==> src/rtl/dist_bcd_conv_pkg.sv <==
// dist_bcd_conv_pkg
// Shared definitions for the distance binary-to-BCD converter and the
// downstream five-digit display driver.
//   - state_t      : converter FSM states
//   - NUM_DIGITS   : number of BCD digits produced
//   - BCD_W        : width of the packed BCD result
//   - *_DEFAULT    : default input width and clamp value
//   - *_IDX        : nibble position of each digit inside the packed BCD word
package dist_bcd_conv_pkg;

    typedef enum logic [1:0] {
        ST_IDLE   = 2'd0,
        ST_SHIFT  = 2'd1,
        ST_FINISH = 2'd2
    } state_t;

    localparam int NUM_DIGITS      = 5;
    localparam int BCD_W           = 4 * NUM_DIGITS;
    localparam int DATA_W_DEFAULT  = 17;
    localparam int MAX_VAL_DEFAULT = 99999;

    // Nibble index of each digit, most significant first.
    localparam int HUNDRED_IDX   = 4;
    localparam int TEN_IDX       = 3;
    localparam int ONE_IDX       = 2;
    localparam int D_TEN_IDX     = 1;
    localparam int D_HUNDRED_IDX = 0;

endpackage

==> src/rtl/dist_bcd_conv_bcd_add3.sv <==
// bcd_add3
// Combinational double-dabble correction for one BCD nibble: a nibble of
// 5 or more gets 3 added so that the following left shift carries into the
// next decimal digit.
//   nib_in  : current nibble value (0..9)
//   nib_out : corrected nibble
module bcd_add3 (
    input  logic [3:0] nib_in,
    output logic [3:0] nib_out
);

    // Only nibbles 0..9 ever arrive here, so the sum stays within 4 bits.
    assign nib_out = (nib_in >= 4'd5) ? (nib_in + 4'd3) : nib_in;

endmodule

==> src/rtl/dist_bcd_conv.sv <==
// dist_bcd_conv
// Sequential binary-to-BCD converter feeding the 7-segment display driver.
// The input distance (0.01 cm per LSB) is clamped to MAX_VAL, then converted
// one bit per clock using shift-and-add-3. The digit outputs are updated in
// a single edge once the conversion is complete.
//   CLK        : system clock
//   RST        : asynchronous, active-high reset
//   Dist_In    : binary distance, sampled when Dist_Valid is high in IDLE
//   Dist_Valid : one-cycle conversion request (ignored while Busy)
//   Busy       : conversion in progress
//   Done       : one-cycle pulse when the digit outputs update
//   Overflow   : last completed input exceeded MAX_VAL
//   Hundred..D_Hundred : BCD digits of the (clamped) distance
module dist_bcd_conv
    import dist_bcd_conv_pkg::*;
#(
    parameter int DATA_W  = DATA_W_DEFAULT,
    parameter int MAX_VAL = MAX_VAL_DEFAULT
) (
    input  logic              CLK,
    input  logic              RST,
    input  logic [DATA_W-1:0] Dist_In,
    input  logic              Dist_Valid,
    output logic              Busy,
    output logic              Done,
    output logic              Overflow,
    output logic [3:0]        Hundred,
    output logic [3:0]        Ten,
    output logic [3:0]        One,
    output logic [3:0]        D_Ten,
    output logic [3:0]        D_Hundred
);

    localparam int                CNT_W    = $clog2(DATA_W + 1);
    localparam logic [DATA_W-1:0] MAX_IN   = DATA_W'(MAX_VAL);
    localparam logic [CNT_W-1:0]  LAST_BIT = CNT_W'(DATA_W - 1);

    state_t             state_q, state_d;
    logic [DATA_W-1:0]  bin_q, bin_d;
    logic [BCD_W-1:0]   bcd_q, bcd_d;
    logic [BCD_W-1:0]   bcd_adj;
    logic [CNT_W-1:0]   bit_cnt_q, bit_cnt_d;
    logic               ovf_pend_q, ovf_pend_d;
    logic               busy_q, busy_d;
    logic               done_q, done_d;
    logic               overflow_q, overflow_d;
    logic [BCD_W-1:0]   digits_q, digits_d;

    // Per-digit add-3 correction applied before every shift.
    for (genvar g = 0; g < NUM_DIGITS; g++) begin : g_adj
        bcd_add3 u_add3 (
            .nib_in  (bcd_q[g*4 +: 4]),
            .nib_out (bcd_adj[g*4 +: 4])
        );
    end

    // Next-state logic: load on request, shift DATA_W times, then publish
    // all digits at once so the display never sees a partial result.
    always_comb begin
        state_d    = state_q;
        bin_d      = bin_q;
        bcd_d      = bcd_q;
        bit_cnt_d  = bit_cnt_q;
        ovf_pend_d = ovf_pend_q;
        busy_d     = busy_q;
        done_d     = 1'b0;
        overflow_d = overflow_q;
        digits_d   = digits_q;

        case (state_q)
            ST_IDLE: begin
                if (Dist_Valid) begin
                    bin_d      = (Dist_In > MAX_IN) ? MAX_IN : Dist_In;
                    bcd_d      = '0;
                    bit_cnt_d  = '0;
                    ovf_pend_d = (Dist_In > MAX_IN);
                    busy_d     = 1'b1;
                    state_d    = ST_SHIFT;
                end
            end
            ST_SHIFT: begin
                // The BCD MSB shifted out is always zero because the clamped
                // value fits in five decimal digits.
                {bcd_d, bin_d} = {bcd_adj, bin_q} << 1;
                bit_cnt_d      = bit_cnt_q + 1'b1;
                if (bit_cnt_q == LAST_BIT) begin
                    state_d = ST_FINISH;
                end
            end
            ST_FINISH: begin
                digits_d   = bcd_q;
                overflow_d = ovf_pend_q;
                done_d     = 1'b1;
                busy_d     = 1'b0;
                state_d    = ST_IDLE;
            end
            default: begin
                state_d = ST_IDLE;
            end
        endcase
    end

    // State and result registers; reset discards any result in flight.
    always_ff @(posedge CLK or posedge RST) begin
        if (RST) begin
            state_q    <= ST_IDLE;
            bin_q      <= '0;
            bcd_q      <= '0;
            bit_cnt_q  <= '0;
            ovf_pend_q <= 1'b0;
            busy_q     <= 1'b0;
            done_q     <= 1'b0;
            overflow_q <= 1'b0;
            digits_q   <= '0;
        end else begin
            state_q    <= state_d;
            bin_q      <= bin_d;
            bcd_q      <= bcd_d;
            bit_cnt_q  <= bit_cnt_d;
            ovf_pend_q <= ovf_pend_d;
            busy_q     <= busy_d;
            done_q     <= done_d;
            overflow_q <= overflow_d;
            digits_q   <= digits_d;
        end
    end

    assign Busy      = busy_q;
    assign Done      = done_q;
    assign Overflow  = overflow_q;
    assign Hundred   = digits_q[HUNDRED_IDX*4   +: 4];
    assign Ten       = digits_q[TEN_IDX*4       +: 4];
    assign One       = digits_q[ONE_IDX*4       +: 4];
    assign D_Ten     = digits_q[D_TEN_IDX*4     +: 4];
    assign D_Hundred = digits_q[D_HUNDRED_IDX*4 +: 4];

endmodule

==> config.mk <==
export PLATFORM = asap7
export DESIGN_NAME = dist_bcd_conv
export DESIGN_NICKNAME = d
export VERILOG_FILES = /design/src/rtl/dist_bcd_conv_pkg.sv /design/src/rtl/dist_bcd_conv_bcd_add3.sv /design/src/rtl/dist_bcd_conv.sv
export SDC_FILE = /design/constraint.sdc
export NUM_CORES = 1
export LEC_CHECK = 0
export CORE_UTILIZATION = 35
export CORNER = BC
export CTS_CLUSTER_DIAMETER = 10
export DETAILED_ROUTE_END_ITERATION = 8
export DONT_BUFFER_PORTS = 1
export GPL_TIMING_DRIVEN = 0
export HOLD_SLACK_MARGIN = 6.0
export PLACE_DENSITY = 0.56
export SLEW_MARGIN = 10
export SYNTH_ARGS = -nofsm -noshare
export SYNTH_HDL_FRONTEND = slang
export SYNTH_SLANG_ARGS = --single-unit
==> constraint.sdc <==
# times in ps, capacitances in fF
create_clock -name CLK -period 503 [get_ports CLK]
set_input_delay 100.6 -clock CLK [delete_from_list [all_inputs] [get_ports CLK]]
set_output_delay 100.6 -clock CLK [all_outputs]
set_load 1 [all_outputs]
==> asap7_excerpts/config.mk <==
# Excerpt of asap7/config.mk
# A value set with ?= is a default, which the design's own settings replace.
export DONT_USE_CELLS          = *x1p*_ASAP7* *xp*_ASAP7*
export DONT_USE_CELLS          += SDF* ICG*
export MIN_ROUTING_LAYER       ?= M2
export MIN_CLK_ROUTING_LAYER   ?= M4
export MAX_ROUTING_LAYER       ?= M7
==> asap7_excerpts/tech.lef <==
# Excerpt of asap7/lef/asap7_tech_1x_201209.lef
LAYER M1
  TYPE ROUTING ;
  DIRECTION VERTICAL ;
  PITCH 0.036 ;
  WIDTH 0.018 ;
END M1
LAYER M2
  TYPE ROUTING ;
  DIRECTION HORIZONTAL ;
  WIDTH 0.018 ;
  PITCH 0.045 0.036 ;
END M2
LAYER M3
  TYPE ROUTING ;
  DIRECTION VERTICAL ;
  PITCH 0.036 ;
  WIDTH 0.018 ;
END M3
LAYER M4
  TYPE ROUTING ;
  DIRECTION HORIZONTAL ;
  PITCH 0.048 ;
  WIDTH 0.024 ;
END M4
LAYER M5
  TYPE ROUTING ;
  DIRECTION VERTICAL ;
  PITCH 0.048 ;
  WIDTH 0.024 ;
END M5
LAYER M6
  TYPE ROUTING ;
  DIRECTION HORIZONTAL ;
  PITCH 0.064 ;
  WIDTH 0.032 ;
END M6
LAYER M7
  TYPE ROUTING ;
  DIRECTION VERTICAL ;
  PITCH 0.064 ;
  WIDTH 0.032 ;
  TYPE ROUTING ;
  DIRECTION VERTICAL ;
END M7
# Excerpt of asap7/lef/asap7sc7p5t_28_R_1x_220121a.lef
SITE asap7sc7p5t
  CLASS CORE ;
  SIZE 0.054 BY 0.270 ;
END asap7sc7p5t
==> asap7_excerpts/setRC.tcl <==
# Excerpt of asap7/setRC.tcl
# kohm/um and fF/um, for estimates until the routed wires are extracted.
set_layer_rc -layer M2 -resistance 4.62311E-02 -capacitance 1.84542E-01
set_layer_rc -layer M3 -resistance 3.63251E-02 -capacitance 1.53955E-01
set_layer_rc -layer M4 -resistance 2.03083E-02 -capacitance 1.89434E-01
set_layer_rc -layer M5 -resistance 1.93005E-02 -capacitance 1.71593E-01
set_layer_rc -layer M6 -resistance 1.18619E-02 -capacitance 1.76146E-01
set_layer_rc -layer M7 -resistance 1.25311E-02 -capacitance 1.47030E-01
set_wire_rc -signal -resistance 3.23151E-02 -capacitance 1.73323E-01
set_wire_rc -clock -resistance 5.13971E-02 -capacitance 1.44549E-01
==> asap7_excerpts/cells.lib <==
/* Excerpt of the cell library that the flow read, with its values unchanged. It holds, for a
   selection of cell families, the type with the most instances after synthesis of the first run. It
   also covers part of the worst setup path after layout of the first run. Delay tables are given
   for some arcs of that path, cut to the rows and columns near its slews and loads. All files have
   the units and conditions of the first. Other cells, attributes and tables are omitted. */
/* asap7/lib/NLDM/asap7sc7p5t_AO_RVT_FF_nldm_211120.lib.gz */
library (asap7sc7p5t_AO_RVT_FF_nldm_211120) {
  delay_model : table_lookup;
  capacitive_load_unit (1,ff);
  leakage_power_unit : "1pW";
  time_unit : "1ps";
  voltage_unit : "1V";
  nom_temperature : 0;
  nom_voltage : 0.77;
  operating_conditions (PVT_0P77V_0C) {
    process : 1;
    temperature : 0;
    voltage : 0.77;
  }
  cell (AO21x1_ASAP7_75t_R) {
    area : 0.08748;
    leakage_power () {
      value : 82.0151;
    }
    pin (Y) {
      direction : output;
      function : "(A1 * A2) + (B)";
    }
    pin (A1) {
      direction : input;
      capacitance : 0.620008;
    }
    pin (A2) {
      direction : input;
      capacitance : 0.634173;
    }
    pin (B) {
      direction : input;
      capacitance : 0.634463;
    }
  }
}
/* asap7/lib/NLDM/asap7sc7p5t_INVBUF_RVT_FF_nldm_220122.lib.gz */
library (asap7sc7p5t_INVBUF_RVT_FF_nldm_211120) {
  lu_table_template (delay_template_7x7_x1) {
    variable_1 : input_net_transition;
    variable_2 : total_output_net_capacitance;
  }
  cell (INVx1_ASAP7_75t_R) {
    area : 0.04374;
    leakage_power () {
      value : 32.6162;
    }
    pin (Y) {
      direction : output;
      function : "!A";
      timing () {
        related_pin : "A";
        timing_sense : negative_unate;
        timing_type : combinational;
        cell_rise (delay_template_7x7_x1) {
          index_1 ("10, 20");
          index_2 ("1.44, 2.88, 5.76");
          values ( \
            "8.77241, 12.5882, 20.1878", \
            "11.5546, 16.0743, 23.6779" \
          );
        }
      }
    }
    pin (A) {
      direction : input;
      capacitance : 0.683716;
    }
  }
}
/* asap7/lib/NLDM/asap7sc7p5t_OA_RVT_FF_nldm_211120.lib.gz */
library (asap7sc7p5t_OA_RVT_FF_nldm_211120) {
  cell (OA21x2_ASAP7_75t_R) {
    area : 0.10206;
    leakage_power () {
      value : 118.393;
    }
    pin (Y) {
      direction : output;
      function : "(A1 * B) + (A2 * B)";
    }
    pin (A1) {
      direction : input;
      capacitance : 0.618357;
    }
    pin (A2) {
      direction : input;
      capacitance : 0.64849;
    }
    pin (B) {
      direction : input;
      capacitance : 0.636321;
    }
  }
}
/* asap7/lib/NLDM/asap7sc7p5t_SIMPLE_RVT_FF_nldm_211120.lib.gz */
library (asap7sc7p5t_SIMPLE_RVT_FF_nldm_250407) {
  cell (NAND2x1_ASAP7_75t_R) {
    area : 0.08748;
    cell_leakage_power : 73.0228;
    leakage_power () {
      value : 73.0228;
    }
    pin (Y) {
      direction : output;
      function : "(!A) + (!B)";
    }
    pin (A) {
      direction : input;
      capacitance : 1.07898;
    }
    pin (B) {
      direction : input;
      capacitance : 1.08055;
    }
  }
}
/* asap7/lib/NLDM/asap7sc7p5t_SEQ_RVT_FF_nldm_220123.lib */
library (asap7sc7p5t_SEQ_RVT_FF_nldm_220123) {
  lu_table_template (delay_template_7x7) {
    variable_1 : input_net_transition;
    variable_2 : total_output_net_capacitance;
  }
  cell (DFFASRHQNx1_ASAP7_75t_R) {
    area : 0.37908;
    leakage_power () {
      value : 190.671;
    }
    pin (QN) {
      direction : output;
      function : "IQN";
      timing () {
        related_pin : "CLK";
        timing_sense : non_unate;
        timing_type : rising_edge;
        cell_fall (delay_template_7x7) {
          index_1 ("5, 10, 20");
          index_2 ("0.72, 1.44");
          values ( \
            "36.5224, 40.4407", \
            "38.0546, 41.9779", \
            "40.8568, 44.7739" \
          );
        }
      }
    }
    pin (CLK) {
      direction : input;
      capacitance : 0.503152;
    }
    pin (D) {
      direction : input;
      capacitance : 0.623429;
    }
    pin (RESETN) {
      direction : input;
      capacitance : 0.802909;
    }
    pin (SETN) {
      direction : input;
      capacitance : 1.16446;
    }
    ff (IQN,IQNN) {
      clear : "!SETN";
      clocked_on : "CLK";
      next_state : "!D";
      preset : "!RESETN";
    }
  }
}
### Yosys cells after proc, flatten, opt, wreduce, memory -nomap -nowiden

Index checks and enable logic that the tools add are counted.

* register bits after elaboration: 68
* word-level logic and storage cells: 51
* input bits: 20
* output and inout port bits: 23

* eq/ne operators: 5
* $lt $le $gt $ge: 6
* reduce and logical (&&, ||, !) cells: 7
* $add $sub $neg: 6
* mux-type cells: 18

Operators with widths (count)
* $pmux W20 S2: 1
* $mux W17: 2
* $pmux W17 S2: 1
* $ge A4 B3 Y1 const B: 5
* $mux W20: 1
* $gt A17 B17 Y1 const B: 1
* $add A4 B2 Y4 const B: 4
* $mux W4: 4
* $pmux W5 S2: 1
* $reduce_and A2 Y1: 4
* $add A5 B1 Y5 const B: 1
* $eq A5 B5 Y1 const B: 1
* $mux W5: 1
* $mux W2: 2
* $ne A2 B2 Y1 const B: 2
* $pmux W2 S2: 1
* $reduce_bool A2 Y1: 2
* $add A3 B2 Y3 const B: 1
* $mux W3: 1
* $eq A2 B1 Y1 const B: 1
* $eq A2 B2 Y1 const B: 1
* $logic_not A2 Y1: 1
* $mux W1: 2
* $pmux W1 S2: 1

### Longest topological paths before layout

Gate-level depths: netlist of the first run.

* depth in word-level cells: 4
* mapped depth: 6
* gate-level depth less buffers: 5

### Hierarchy

Synthesis of the first run repeated with hierarchy kept, for this count alone.

* cell total of the unflattened synthesis: 362
* area, all modules: 51.482 um2

By module, submodules not included
* dist_bcd_conv: area an instance 45.067 um2, seq. area each 25.777 um2, instances 1, cells an instance 297
* bcd_add3: area an instance 1.283 um2, seq. area each 0.000 um2, instances 5, cells an instance 13

### Least setup slack after synthesis of the first run

No wires, ideal clock.

* path type: input to register
* start: input port Dist_In[11]
* end: register bin_q[11]
* required time: 488.1 ps
* setup slack: 296.6 ps
* path buffers: 0
* arrival: 191.5 ps
* library setup time: 14.9 ps
* cell stages on the path: 4
* cells stage by stage: OR4x1 -> AND3x1 -> NOR3x1 -> AO221x1

* longest elaborated chain between the ends: 4

Ends and longest elaborated chain
* start: declaration: RTL line dist_bcd_conv.sv:22 `input logic [DATA_W-1:0] Dist_In,`
* $gt A17 B17 Y1: RTL line dist_bcd_conv.sv:73 `bin_d = (Dist_In > MAX_IN) ? MAX_IN : Dist_In;`
* $mux W17 (*): RTL line dist_bcd_conv.sv:73
* $mux W17 (*): RTL line dist_bcd_conv.sv:72 `if (Dist_Valid) begin`
* $pmux W17 S2 (*): RTL line dist_bcd_conv.sv:70 `case (state_q)`
* end signal: assignment: RTL line dist_bcd_conv.sv:117 `bin_q <= bin_d;`
* end: declaration: RTL line dist_bcd_conv.sv:39 `logic [DATA_W-1:0] bin_q, bin_d;`

Every way passes the cells marked *; elsewhere a longest branch is shown, timed or not. The select of a mux whose other input is x is not followed.
A chain may end at the register's enable or synchronous reset.

### Worst setup path after layout of the first run

* start: register busy_q, in the netlist Busy
* end: output port Busy

RTL lines
* start: declaration: RTL line dist_bcd_conv.sv:44 `logic busy_q, busy_d;`
* start signal: assignment: RTL line dist_bcd_conv.sv:121 `busy_q <= busy_d;`
* end: declaration: RTL line dist_bcd_conv.sv:24 `output logic Busy,`

No word-level cell between the ends.

### Use of the excerpt's cells after synthesis of the first run

Cells by type
* DFFASRHQNx1: count 68, area of all instances 25.777 um2
* INVx1: count 62, area of all instances 2.712 um2
* AO21x1: count 32, area of all instances 2.799 um2
* OA21x2: count 29, area of all instances 2.960 um2
* NAND2x1: count 24, area of all instances 2.100 um2
* types not in the excerpt (23): count 133, area of all instances 13.822 um2
* total: count 348, area of all instances 50.170 um2

### Worst setup path after layout of the first run, arc by arc

With extracted wires. A load is pins plus wire; the timer also models wire resistance, so a delay can differ from the table's value at that load.

* path type: register to output
* clock arrival at the launching flip-flop: 47.4 ps

Arcs
* DFFASRHQNx1: arc CLK -> QN, transitions rise -> fall, wire delay to the input 0.0 ps, slew at the input 17.2 ps, fanout 1, output load 1.11 fF, arc delay 42.1 ps, arrival at the output 89.5 ps
* INVx1: arc A -> Y, transitions fall -> rise, wire delay to the input 0.1 ps, slew at the input 16.8 ps, fanout 2, output load 2.23 fF, arc delay 12.9 ps, arrival at the output 102.6 ps

* arrival: 102.8 ps
* required time: 402.4 ps
* setup slack: 299.6 ps

==> results of run 1 <==
through the flow:
step,worst slack (ps),hold WS (ps)
3_5_place_dp,285,42.0
3_3_place_gp,241,41.9
5_1_grt,294,43.2
4_1_cts,299,41.7
6_report,300,41.1
2_1_floorplan,281,39.9
layout make-up:
cell class | instances | area, um^2
fillers | 735 | 83.9
flip-flops and latches | 68 | 25.8
multi-input cells | 194 | 19.9
tie cells | 68 | 2.97
inverters | 63 | 2.81
well taps | 88 | 2.57
plain buffers | 22 | 1.65
clock buffers | 15 | 1.52
repair buffers | 2 | 0.642
clock inverters | 1 | 0.0729
power by group through the flow:
stage,clock [uW],combinational [uW],sequential (uW)
5_1_grt,150,441,401
6_report,140,419,395
2_1_floorplan,0,378,393
3_3_place_gp,0,413,400
3_5_place_dp,0,419,401
4_1_cts,143,421,395
cells in the mapped netlist:
library cell	instances	area, um^2
AND2x2	3	0.262
XNOR2x2	4	0.642
OR5x1	1	0.117
NOR3x1	1	0.160
XOR2x2	1	0.160
AND4x1	6	0.612
INVx1	62	2.71
AO22x1	2	0.262
NAND2x1	24	2.10
INVx4	1	0.0875
OA21x2	29	2.96
AOI21x1	5	0.583
OR3x1	19	1.66
AO21x1	32	2.80
OR4x1	2	0.204
AO221x1	7	1.02
TIEHIx1	1	0.0437
OA211x2	11	1.28
AO32x1	9	1.05
OR3x2	2	0.204
BUFx3	3	0.262
OAI22x1	7	1.02
AND3x1	18	1.57
NOR2x1	2	0.175
BUFx2	19	1.39
OAI21x1	8	0.933
AND5x1	1	0.117
DFFASRHQNx1	68	25.8
final timing paths:
path | start | endpoint | slack [ps] | cells past startpoint
min in group asynchronous | RST | digits_q[12] | 53 | 1
worst max register to register | state_q[1] | bin_q[8] | 319 | 4
worst min register to register | bin_q[16] | bcd_q[0] | 41 | 1
max in group asynchronous | RST | bin_q[7] | 377 | 3
worst max-delay path | Busy | Busy | 300 | 1
worst min-delay path | bin_q[16] | bcd_q[0] | 41 | 1
metal layers:
| metal | wire length (um) | vias up |
|---|---|---|
| M7 | 0 | - |
| M6 | 0 | 0 |
| M5 | 26 | 0 |
| M4 | 105 | 32 |
| M3 | 497 | 199 |
| M2 | 451 | 2023 |
| M1 | - | 1277 |
placed cells by master, fill, tap and decap left out, types with 4 or more instances in the layout:
master       Yosys  final
AND3x1          18     18
AND4x1           6      6
AO21x1          32     32
AO221x1          7      7
AO32x1           9      9
AOI21x1          5      5
BUFx2           19     24
BUFx4            0      9
DFFASRHQNx1     68     68
INVx1           62     61
NAND2x1         24     24
OA211x2         11     11
OA21x2          29     29
OAI21x1          8      8
OAI22x1          7      7
OR3x1           19     19
TIEHIx1          1     68
XNOR2x2          4      4
flip-flops by register name (all words and copies together) (netlist names):
register and flops:
bcd_q 20, digits_q 20, bin_q 17, bit_cnt_q 5
state_q 2, Busy 1, Done 1, Overflow 1
ovf_pend_q 1
kinds of logic after synthesis:
group	synth area share, %
AO/OA/AOI/OAI	23.7
XOR/XNOR	1.60
buffers and inverters	8.86
AND/OR/NAND/NOR	14.3
other	0.0872
flip-flops	51.4
==> metrics.md, run 1 <==
| Metric | Value |
|---|---|
| Num CTS Buffers | 9 |
| CTS Hold Bufs | 0 |
| Crit path max fanout | 2 |
| N_diodes | 0 |
| Internal | between 600 and 700 uW |
| Detailed Route WL | 1.08 mm |
| Worst skew pair latency | 47 ps |
| Synth-to-Final Area Change | 15.4% |
| Post-layout util | just over 40% |
| Post-Syn Area per Cell | 0.144 um^2 |
| GRT overflow | 0 |
| Delay-heaviest family, CP | flip-flops |
| First-pass DRT Iterations | 4 |
| Via count | about 3500 |
| CTS resizes | 0 |
| Final count of pins violating max slew | 0 |
| Worst Path Buf+Inv | 1 |
| Via/cell ratio | 6.78 |
| Design area | about 58 um^2 |
| Period utilisation layout | 40.4% |
| Die width | 14.0 um |
| Final cell count without fillers | about 520 |
| LEAKAGE | 0.0254 uW |
| Share of cells above drive strength 1 | between 20% and 30% |
| Power Dens Cells | 16500 nW/um^2 |
| Final hold vios | 0 |
| Sequential-to-total area share from yosys stat | 51.4% |
| Deepest clock path buffer count | 2 |
| Die height | between 10 and 15 um |
| Switching Share | 35.9% |
| Core Footprint | 142 um^2 |
| Slew @ Worst Pin | 82.4 ps |
| Sw power | 343 uW |
| Initial core utilization | 35.4% |
| Root Driver | BUFx4 |
| Critical Path Source Type | flop |
| Grt peak-use layer | M2 |
| Layout Skew | between 3 and 4 ps |
| CP arrival | 103 ps |
| Total of max-cap violations | 0 |
| Flops & latches, synth | 68 |
| Port bufs | 0 |
| Post-route ant nets | 0 |
| Clock sink count | 68 |
| Rows | 44 |
| Total Power | 953 uW |
| M3 Use GR | between 10% and 20% |
| Crit Path Class | flop to output pin |
| CTS H-tree depth | 3 |
| Vias in the first global route | 3092 |
| Worst-path clk slew | 17 ps |
| GP Congestion | roughly 0.54 |
| Max IR drop VDD | just under 0.003 V |
| Final TNS setup | 0 ps |
| Outcome | completed |
| CP Capture Type | output pin |
| Clock power frac | 14.7% |
| Gate power share | 43.9% |
| Worst-path cell chain | INVx1 |
| Synth unique cells | 28 |
| Largest net degree at the start of global routing | 27 |
| CTS tree | done |
| Die footprint | 195 um^2 |
| Relative slew slack | 74.2% |
| YS warnings | 1 |
| Synth Cell Area | 50.2 um^2 |
| Drt drc | 0 |
| Post-Place Cells | 505 |
| Post-CTS Setup Inserts | 0 |
| Post-detail-place hpwl | 742 um |
| GRT Util Overall | 7.03% |
| Placed inst area | ~56 um^2 |
| DR iter-0 viols | 61 |
| GR Util M2 | 16.9% |
| First-pass GRT wire length | between 1.5 and 2 mm |
| Post-Syn Instances | 348 |
| HP Class | flop to flop |
| Routed wire length per instance | 2.07 um |
| Worst stage delay on the critical path | 42 ps |
| I/O Pins | 43 |
| WP data required | 402 ps |
| Tmin final | 203 ps |
| Reg power frac | 41.4% |
| Fmax | roughly 4900 MHz |
| Fin nets | ~450 |
| Global-route track usage on M4 | 3.27% |
| RSZ-0062 raised after global routing | false |
| Crit-path slowest cell | DFFASRHQNx1 |
| Setup-failing EPs final | 0 |
(Power assumes the default switching activity.)
==> run 2: changes to the inputs <==
Settings changed: PLACE_DENSITY 0.56 to 0.58.
Clock period 503 ps to 180 ps, I/O delays scaled along.
==> metrics.md, run 2 (synthesis gave the netlist of run 1 again) <==
| Metric | Value |
|---|---|
| N_diodes | 0 (unchanged) |
| Total Power | 2740 uW (was 953 uW) |
| Vias in the first global route | 3276 (was 3092) |
| CP Capture Type | flop (was output pin) |
| Die height | 14.0 um (unchanged) |
| Port bufs | 0 (unchanged) |
| I/O Pins | 43 (unchanged) |
| Final hold vios | 0 (unchanged) |
| LEAKAGE | 0.0274 uW (was 0.0254 uW) |
| CTS H-tree depth | 3 (unchanged) |
| Fmax | approximately 5700 MHz |
| CTS tree | done (unchanged) |
| Final count of pins violating max slew | 0 (unchanged) |
| Worst skew pair latency | 47 ps (about the same) |
| Share of cells above drive strength 1 | 27.0% (was 21.2%) |
| Post-route ant nets | 0 (unchanged) |
| Initial core utilization | 35.4% (unchanged) |
| Placed inst area | 56.3 um^2 (unchanged) |
| Deepest clock path buffer count | 2 (unchanged) |
| First-pass DRT Iterations | 4 (unchanged) |
| Max IR drop VDD | 0.00795 V (was 0.00291 V) |
| Rows | 44 (unchanged) |
| Critical path origin | state_q[1] (was Busy) |
| RSZ-0062 raised after global routing | false (unchanged) |
| GRT overflow | 0 (unchanged) |
| Hold path start | Dist_Valid (was bin_q[16]) |
| WP data required | 224 ps (was 402 ps) |
| Core Footprint | 142 um^2 (unchanged) |
| Largest registers | bcd_q x20, digits_q x20, bin_q x17 (unchanged) |
| Commonest cells after routing, fill and taps aside | 68 x DFFASRHQNx1, 68 x TIEHIx1, 61 x INVx1, 51 x BUFx2, 32 x AO21x1 (was 68 x DFFASRHQNx1, 68 x TIEHIx1, 61 x INVx1, 32 x AO21x1, 29 x OA21x2) |
| Pre-CTS setup slack | -0.287 ps (was 285 ps) |
| Slew @ Worst Pin | 89.7 ps (was 82.4 ps) |
| Drt drc | 0 (unchanged) |
| Clock sink count | 68 (unchanged) |
| Relative slew slack | 72.0% (was 74.2%) |
| GP Congestion | 0.530 (was 0.536) |
| HP Class | input port to flop (was flop to flop) |
| Tmin final | 175 ps |
| Synth-to-Final Area Change | 21.2% (was 15.4%) |
| FF-to-FF Start | state_q[1] (unchanged) |
| Power Dens Cells | 45100 nW/um^2 (was 16500 nW/um^2) |
| Via/cell ratio | 6.56 (was 6.78) |
| Total of max-cap violations | 0 (unchanged) |
| Worst hold margin | 10.2 ps (was 41.1 ps) |
| Design area | 60.8 um^2 (was 57.9 um^2) |
| Fin nets | 481 (was 448) |
| Setup-failing EPs final | 0 (unchanged) |
| GRT Util Overall | 7.11% (was 7.03%) |
| Post-layout util | 42.9% (was 40.8%) |
| Setup slack after layout | 5.35 ps (was 300 ps) |
| DR iter-0 viols | 80 (was 61) |
| Crit Path Class | flop to flop (was flop to output pin) |
| Largest net degree at the start of global routing | 26 (was 27) |
| Root Driver | BUFx4 (unchanged) |
| Outcome | completed (unchanged) |
| Worst-path clk slew | 15 ps (was 17 ps) |
| Post-detail-place hpwl | 731 um (was 742 um) |
| Num CTS Buffers | 9 (unchanged) |
| Die footprint | 195 um^2 (unchanged) |
| First-pass GRT wire length | 1.72 mm (was 1.68 mm) |
| Critical Path Source Type | flop (unchanged) |
| Period utilisation layout | 97.0% |
| Crit path max fanout | 9 (was 2) |
| Via count | 3636 (was 3531) |
| Detailed Route WL | 1.09 mm (was 1.08 mm) |
| Routed wire length per instance | 1.97 um (was 2.07 um) |
| Die width | 14.0 um (unchanged) |
| CP arrival | 218 ps (was 103 ps) |
| Layout Skew | 2.63 ps (was 3.04 ps) |
[run 2: cell count changes in the layout (fill, tap and decap cells not counted), sizes merged]
| cell | change |
|---|---|
| BUF | +34 |
| INV | -1 |
[run 2: report_power, final]
part	switching [uW]	internal (uW)
logic	573	618
clock network	195	251
registers	193	910
total	961	1780
[run 2: per-stage QoR]
stage / TNS (ps) / std cells
floorplan: 0 / 415
global placement: -841 / 503
detailed placement: -0.287 / 505
CTS: 0 / 550
global route: 0 / 554
finish: 0 / 554
[run 2: area by class of cell]
| class | count | area, um^2 |
|---|---|---|
| tap | 88 | 2.57 |
| inverter | 63 | 2.81 |
| buffer | 22 | 1.69 |
| fill | 710 | 81.0 |
| multi-input combinational | 194 | 20.0 |
| tie | 68 | 2.97 |
| timing repair buffer | 35 | 3.06 |
| sequential | 68 | 25.8 |
| clock buffer | 16 | 1.90 |
[run 2: routing by layer]
metal	GRT usage [%]	wire, um
M3	13.1	507
M4	3.23	111
M2	17.0	451
M6	0	0
M7	0	0
M5	1.60	23
[run 2: what timing repair did]
| action | CTS | global route |
|---|---|---|
| gates resized for setup | 0 | 4 |
| endpoints found under the hold margin | 40 | 4 |
| hold buffers | 28 | 4 |
| setup endpoints to repair | 9 | 18 |
| setup buffers | 1 | 0 |
| pin swaps | 0 | 4 |
[run 2: path summary, 6_finish.rpt]
path                           endpoint  slack, ps  cells after the start
min                           bin_q[16]         10                      3
max in group asynchronous      bin_q[6]         88                      5
min in group asynchronous  digits_q[12]         16                      3
max reg2reg                    bin_q[1]          5                      4
min reg2reg                  ovf_pend_q         41                      1
max                            bin_q[1]          5                      4
[run 2: worst max-delay path, cell delays in order (launching register included)]
cell and delay [ps]:
DFFASRHQNx1 55, INVx4 14, OR3x2 38, OR3x2 35, OA211x2 26
==> run 3: changes to the inputs <==
Settings changed: GPL_TIMING_DRIVEN 0 to not set.
==> metrics.md, run 3 (synthesis gave the netlist of run 1 again) <==
| Metric | Value |
|---|---|
| Share of cells above drive strength 1 | 25.6% (was 27.0%) |
| Largest net degree at the start of global routing | 32 (was 26) |
| Crit Path Class | flop to flop (unchanged) |
| CP Capture Type | flop (unchanged) |
| Routed wl M4 | 87 um (was 111 um) |
| WP data required | 213 ps (was 224 ps) |
| Final TNS setup | 0 ps (unchanged) |
| Commonest cells after routing, fill and taps aside | 68 x DFFASRHQNx1, 68 x TIEHIx1, 61 x INVx1, 33 x BUFx2, 32 x AO21x1 (was 68 x DFFASRHQNx1, 68 x TIEHIx1, 61 x INVx1, 51 x BUFx2, 32 x AO21x1) |
| I/O Pins | 43 (unchanged) |
| Deepest clock path buffer count | 2 (unchanged) |
| Drt drc | 0 (unchanged) |
| Internal | 1830 uW (was 1780 uW) |
| GP Congestion | 0.527 (was 0.530) |
| Design area | 60.1 um^2 (was 60.8 um^2) |
| Root Driver | BUFx4 (unchanged) |
| Port bufs | 0 (unchanged) |
| Via count | 3499 (was 3636) |
| Post-detail-place hpwl | 668 um (was 731 um) |
| N_diodes | 0 (unchanged) |
| Total Power | 2800 uW (was 2740 uW) |
| Post-route ant nets | 0 (unchanged) |
| Die height | 14.0 um (unchanged) |
| Clock power frac | 16.8% (was 16.3%) |
| GRT Util Overall | 6.31% (was 7.11%) |
| Synth-to-Final Area Change | 19.9% (was 21.2%) |
| WL M2 | 387 um (was 451 um) |
| RSZ-0062 raised after global routing | false (unchanged) |
| Final count of pins violating max slew | 0 (unchanged) |
| Crit path max fanout | 30 (was 9) |
| Slew @ Worst Pin | 78.4 ps (was 89.7 ps) |
| DR iter-0 viols | 61 (was 80) |
| Via/cell ratio | 6.42 (was 6.56) |
| Vias in the first global route | 3223 (was 3276) |
| Critical Path Source Type | flop (unchanged) |
| First-pass DRT Iterations | 3 (was 4) |
| LEAKAGE | 0.0270 uW (was 0.0274 uW) |
| Final hold vios | 0 (unchanged) |
| Rows | 44 (unchanged) |
| Period utilisation layout | 97.0% (about the same) |
| Clock sink count | 68 (unchanged) |
| Core Footprint | 142 um^2 (unchanged) |
| Switching Share | 34.5% (was 35.1%) |
| Tmin final | 175 ps (about the same) |
| Reg power frac | 40.4% (was 40.2%) |
| HP Class | input port to flop (unchanged) |
| Outcome | completed (unchanged) |
| Routed wire length per instance | 1.77 um (was 1.97 um) |
| CTS H-tree depth | 3 (unchanged) |
| GRT overflow | 0 (unchanged) |
| Total of max-cap violations | 0 (unchanged) |
| Detailed Route WL | 967 um (was 1.09 mm) |
| Max IR drop VDD | 0.00856 V (was 0.00795 V) |
| First-pass GRT wire length | 1.55 mm (was 1.72 mm) |
| Relative slew slack | 75.5% (was 72.0%) |
| Num CTS Buffers | 9 (unchanged) |
| Die footprint | 195 um^2 (unchanged) |
| Worst skew pair latency | 47 ps (about the same) |
| Layout Skew | 2.90 ps (was 2.63 ps) |
| Die width | 14.0 um (unchanged) |
| Power Dens Cells | 46500 nW/um^2 (was 45100 nW/um^2) |
| Setup-failing EPs final | 0 (unchanged) |
| M3 wire length | 470 um (was 507 um) |
| Worst-path clk slew | 16 ps (was 15 ps) |
| Sw power | 965 uW (was 961 uW) |
| Fin nets | 472 (was 481) |
| Largest registers | bcd_q x20, digits_q x20, bin_q x17 (unchanged) |
| CP arrival | 208 ps (was 218 ps) |
| CTS tree | done (unchanged) |
| Initial core utilization | 35.4% (unchanged) |
| Post-CTS Setup Inserts | 0 (was 1) |
| Placed inst area | 55.7 um^2 (was 56.3 um^2) |
| Fmax | 5730 MHz (about the same) |
| Gate power share | 42.9% (was 43.5%) |
## run 3: changes by cell type in the layout (fill, tap and decap cells not counted)
cell     previous run  this run
BUFx2              51        33
BUFx12              1         3
BUFx8               3         1
INVx3               0         2
BUFx16f             2         0
BUFx3               7        12
BUFx6f              0         4
## run 3: stage by stage
| step | instances | worst slack (ps) | hold WS, ps | util, % |
|---|---|---|---|---|
| 2_1_floorplan | 415 | 14.6 | 39.9 | - |
| 6_report | 545 | 5.41 | 9.25 | 42.4 |
| 3_3_place_gp | 497 | 16.3 | 33.0 | 39.3 |
| 4_1_cts | 541 | 2.66 | 6.01 | 42.1 |
| 3_5_place_dp | 497 | 16.4 | 33.0 | 39.3 |
| 5_1_grt | 545 | 4.27 | 6.66 | 42.4 |
## run 3: path summary, 6_finish.rpt
check                           start     endpoint  slack (ps)  depth (start not counted)
setup reg to reg           state_q[1]     bin_q[5]           5                          5
hold reg to reg             bin_q[16]     bcd_q[0]          41                          1
max in group asynchronous         RST     bcd_q[2]         129                          4
setup / recovery           state_q[1]     bin_q[5]           5                          5
hold / removal             Dist_Valid    bin_q[16]           9                          3
min in group asynchronous         RST  digits_q[9]          16                          4
## run 3: routing by layer
metal / part of all wire [%] / track usage [%] / vias to the layer above
M3: 49 / 12.0 / 159
M6: 0 / 0 / 0
M4: 9.0 / 3.13 / 25
M1: - / - / 1324
M5: 2.2 / 1.56 / 0
M7: 0 / 0 / -
M2: 40 / 14.3 / 1991
## run 3: timing repair
action                     4_1_cts  5_1_grt
hold buffers                    28        4
resized for setup                0        1
setup endpoints to repair        0        4
hold endpoints to repair        25        4
## run 3: power by group through the flow
stage / clock [uW] / combinational [uW] / sequential [uW]
2_1_floorplan: 0 / 1060 / 1100
3_3_place_gp: 0 / 1120 / 1140
3_5_place_dp: 0 / 1130 / 1140
4_1_cts: 479 / 1200 / 1130
5_1_grt: 498 / 1260 / 1150
6_report: 469 / 1200 / 1130
## run 3: area by class of cell
type,count,area (um^2)
clock buffer,14,1.87
clock inverter,2,0.146
fill,708,81.6
inverter,63,2.81
multi-input combinational,194,20.0
sequential,68,25.8
tap,88,2.57
tie,68,2.97
timing repair buffer,48,3.97
## run 3: worst max-delay path: stages (launching register included)
cell	delay, ps
DFFASRHQNx1	53
BUFx6f	27
BUFx3	26
AND3x1	21
AO221x1	15
BUFx2	13
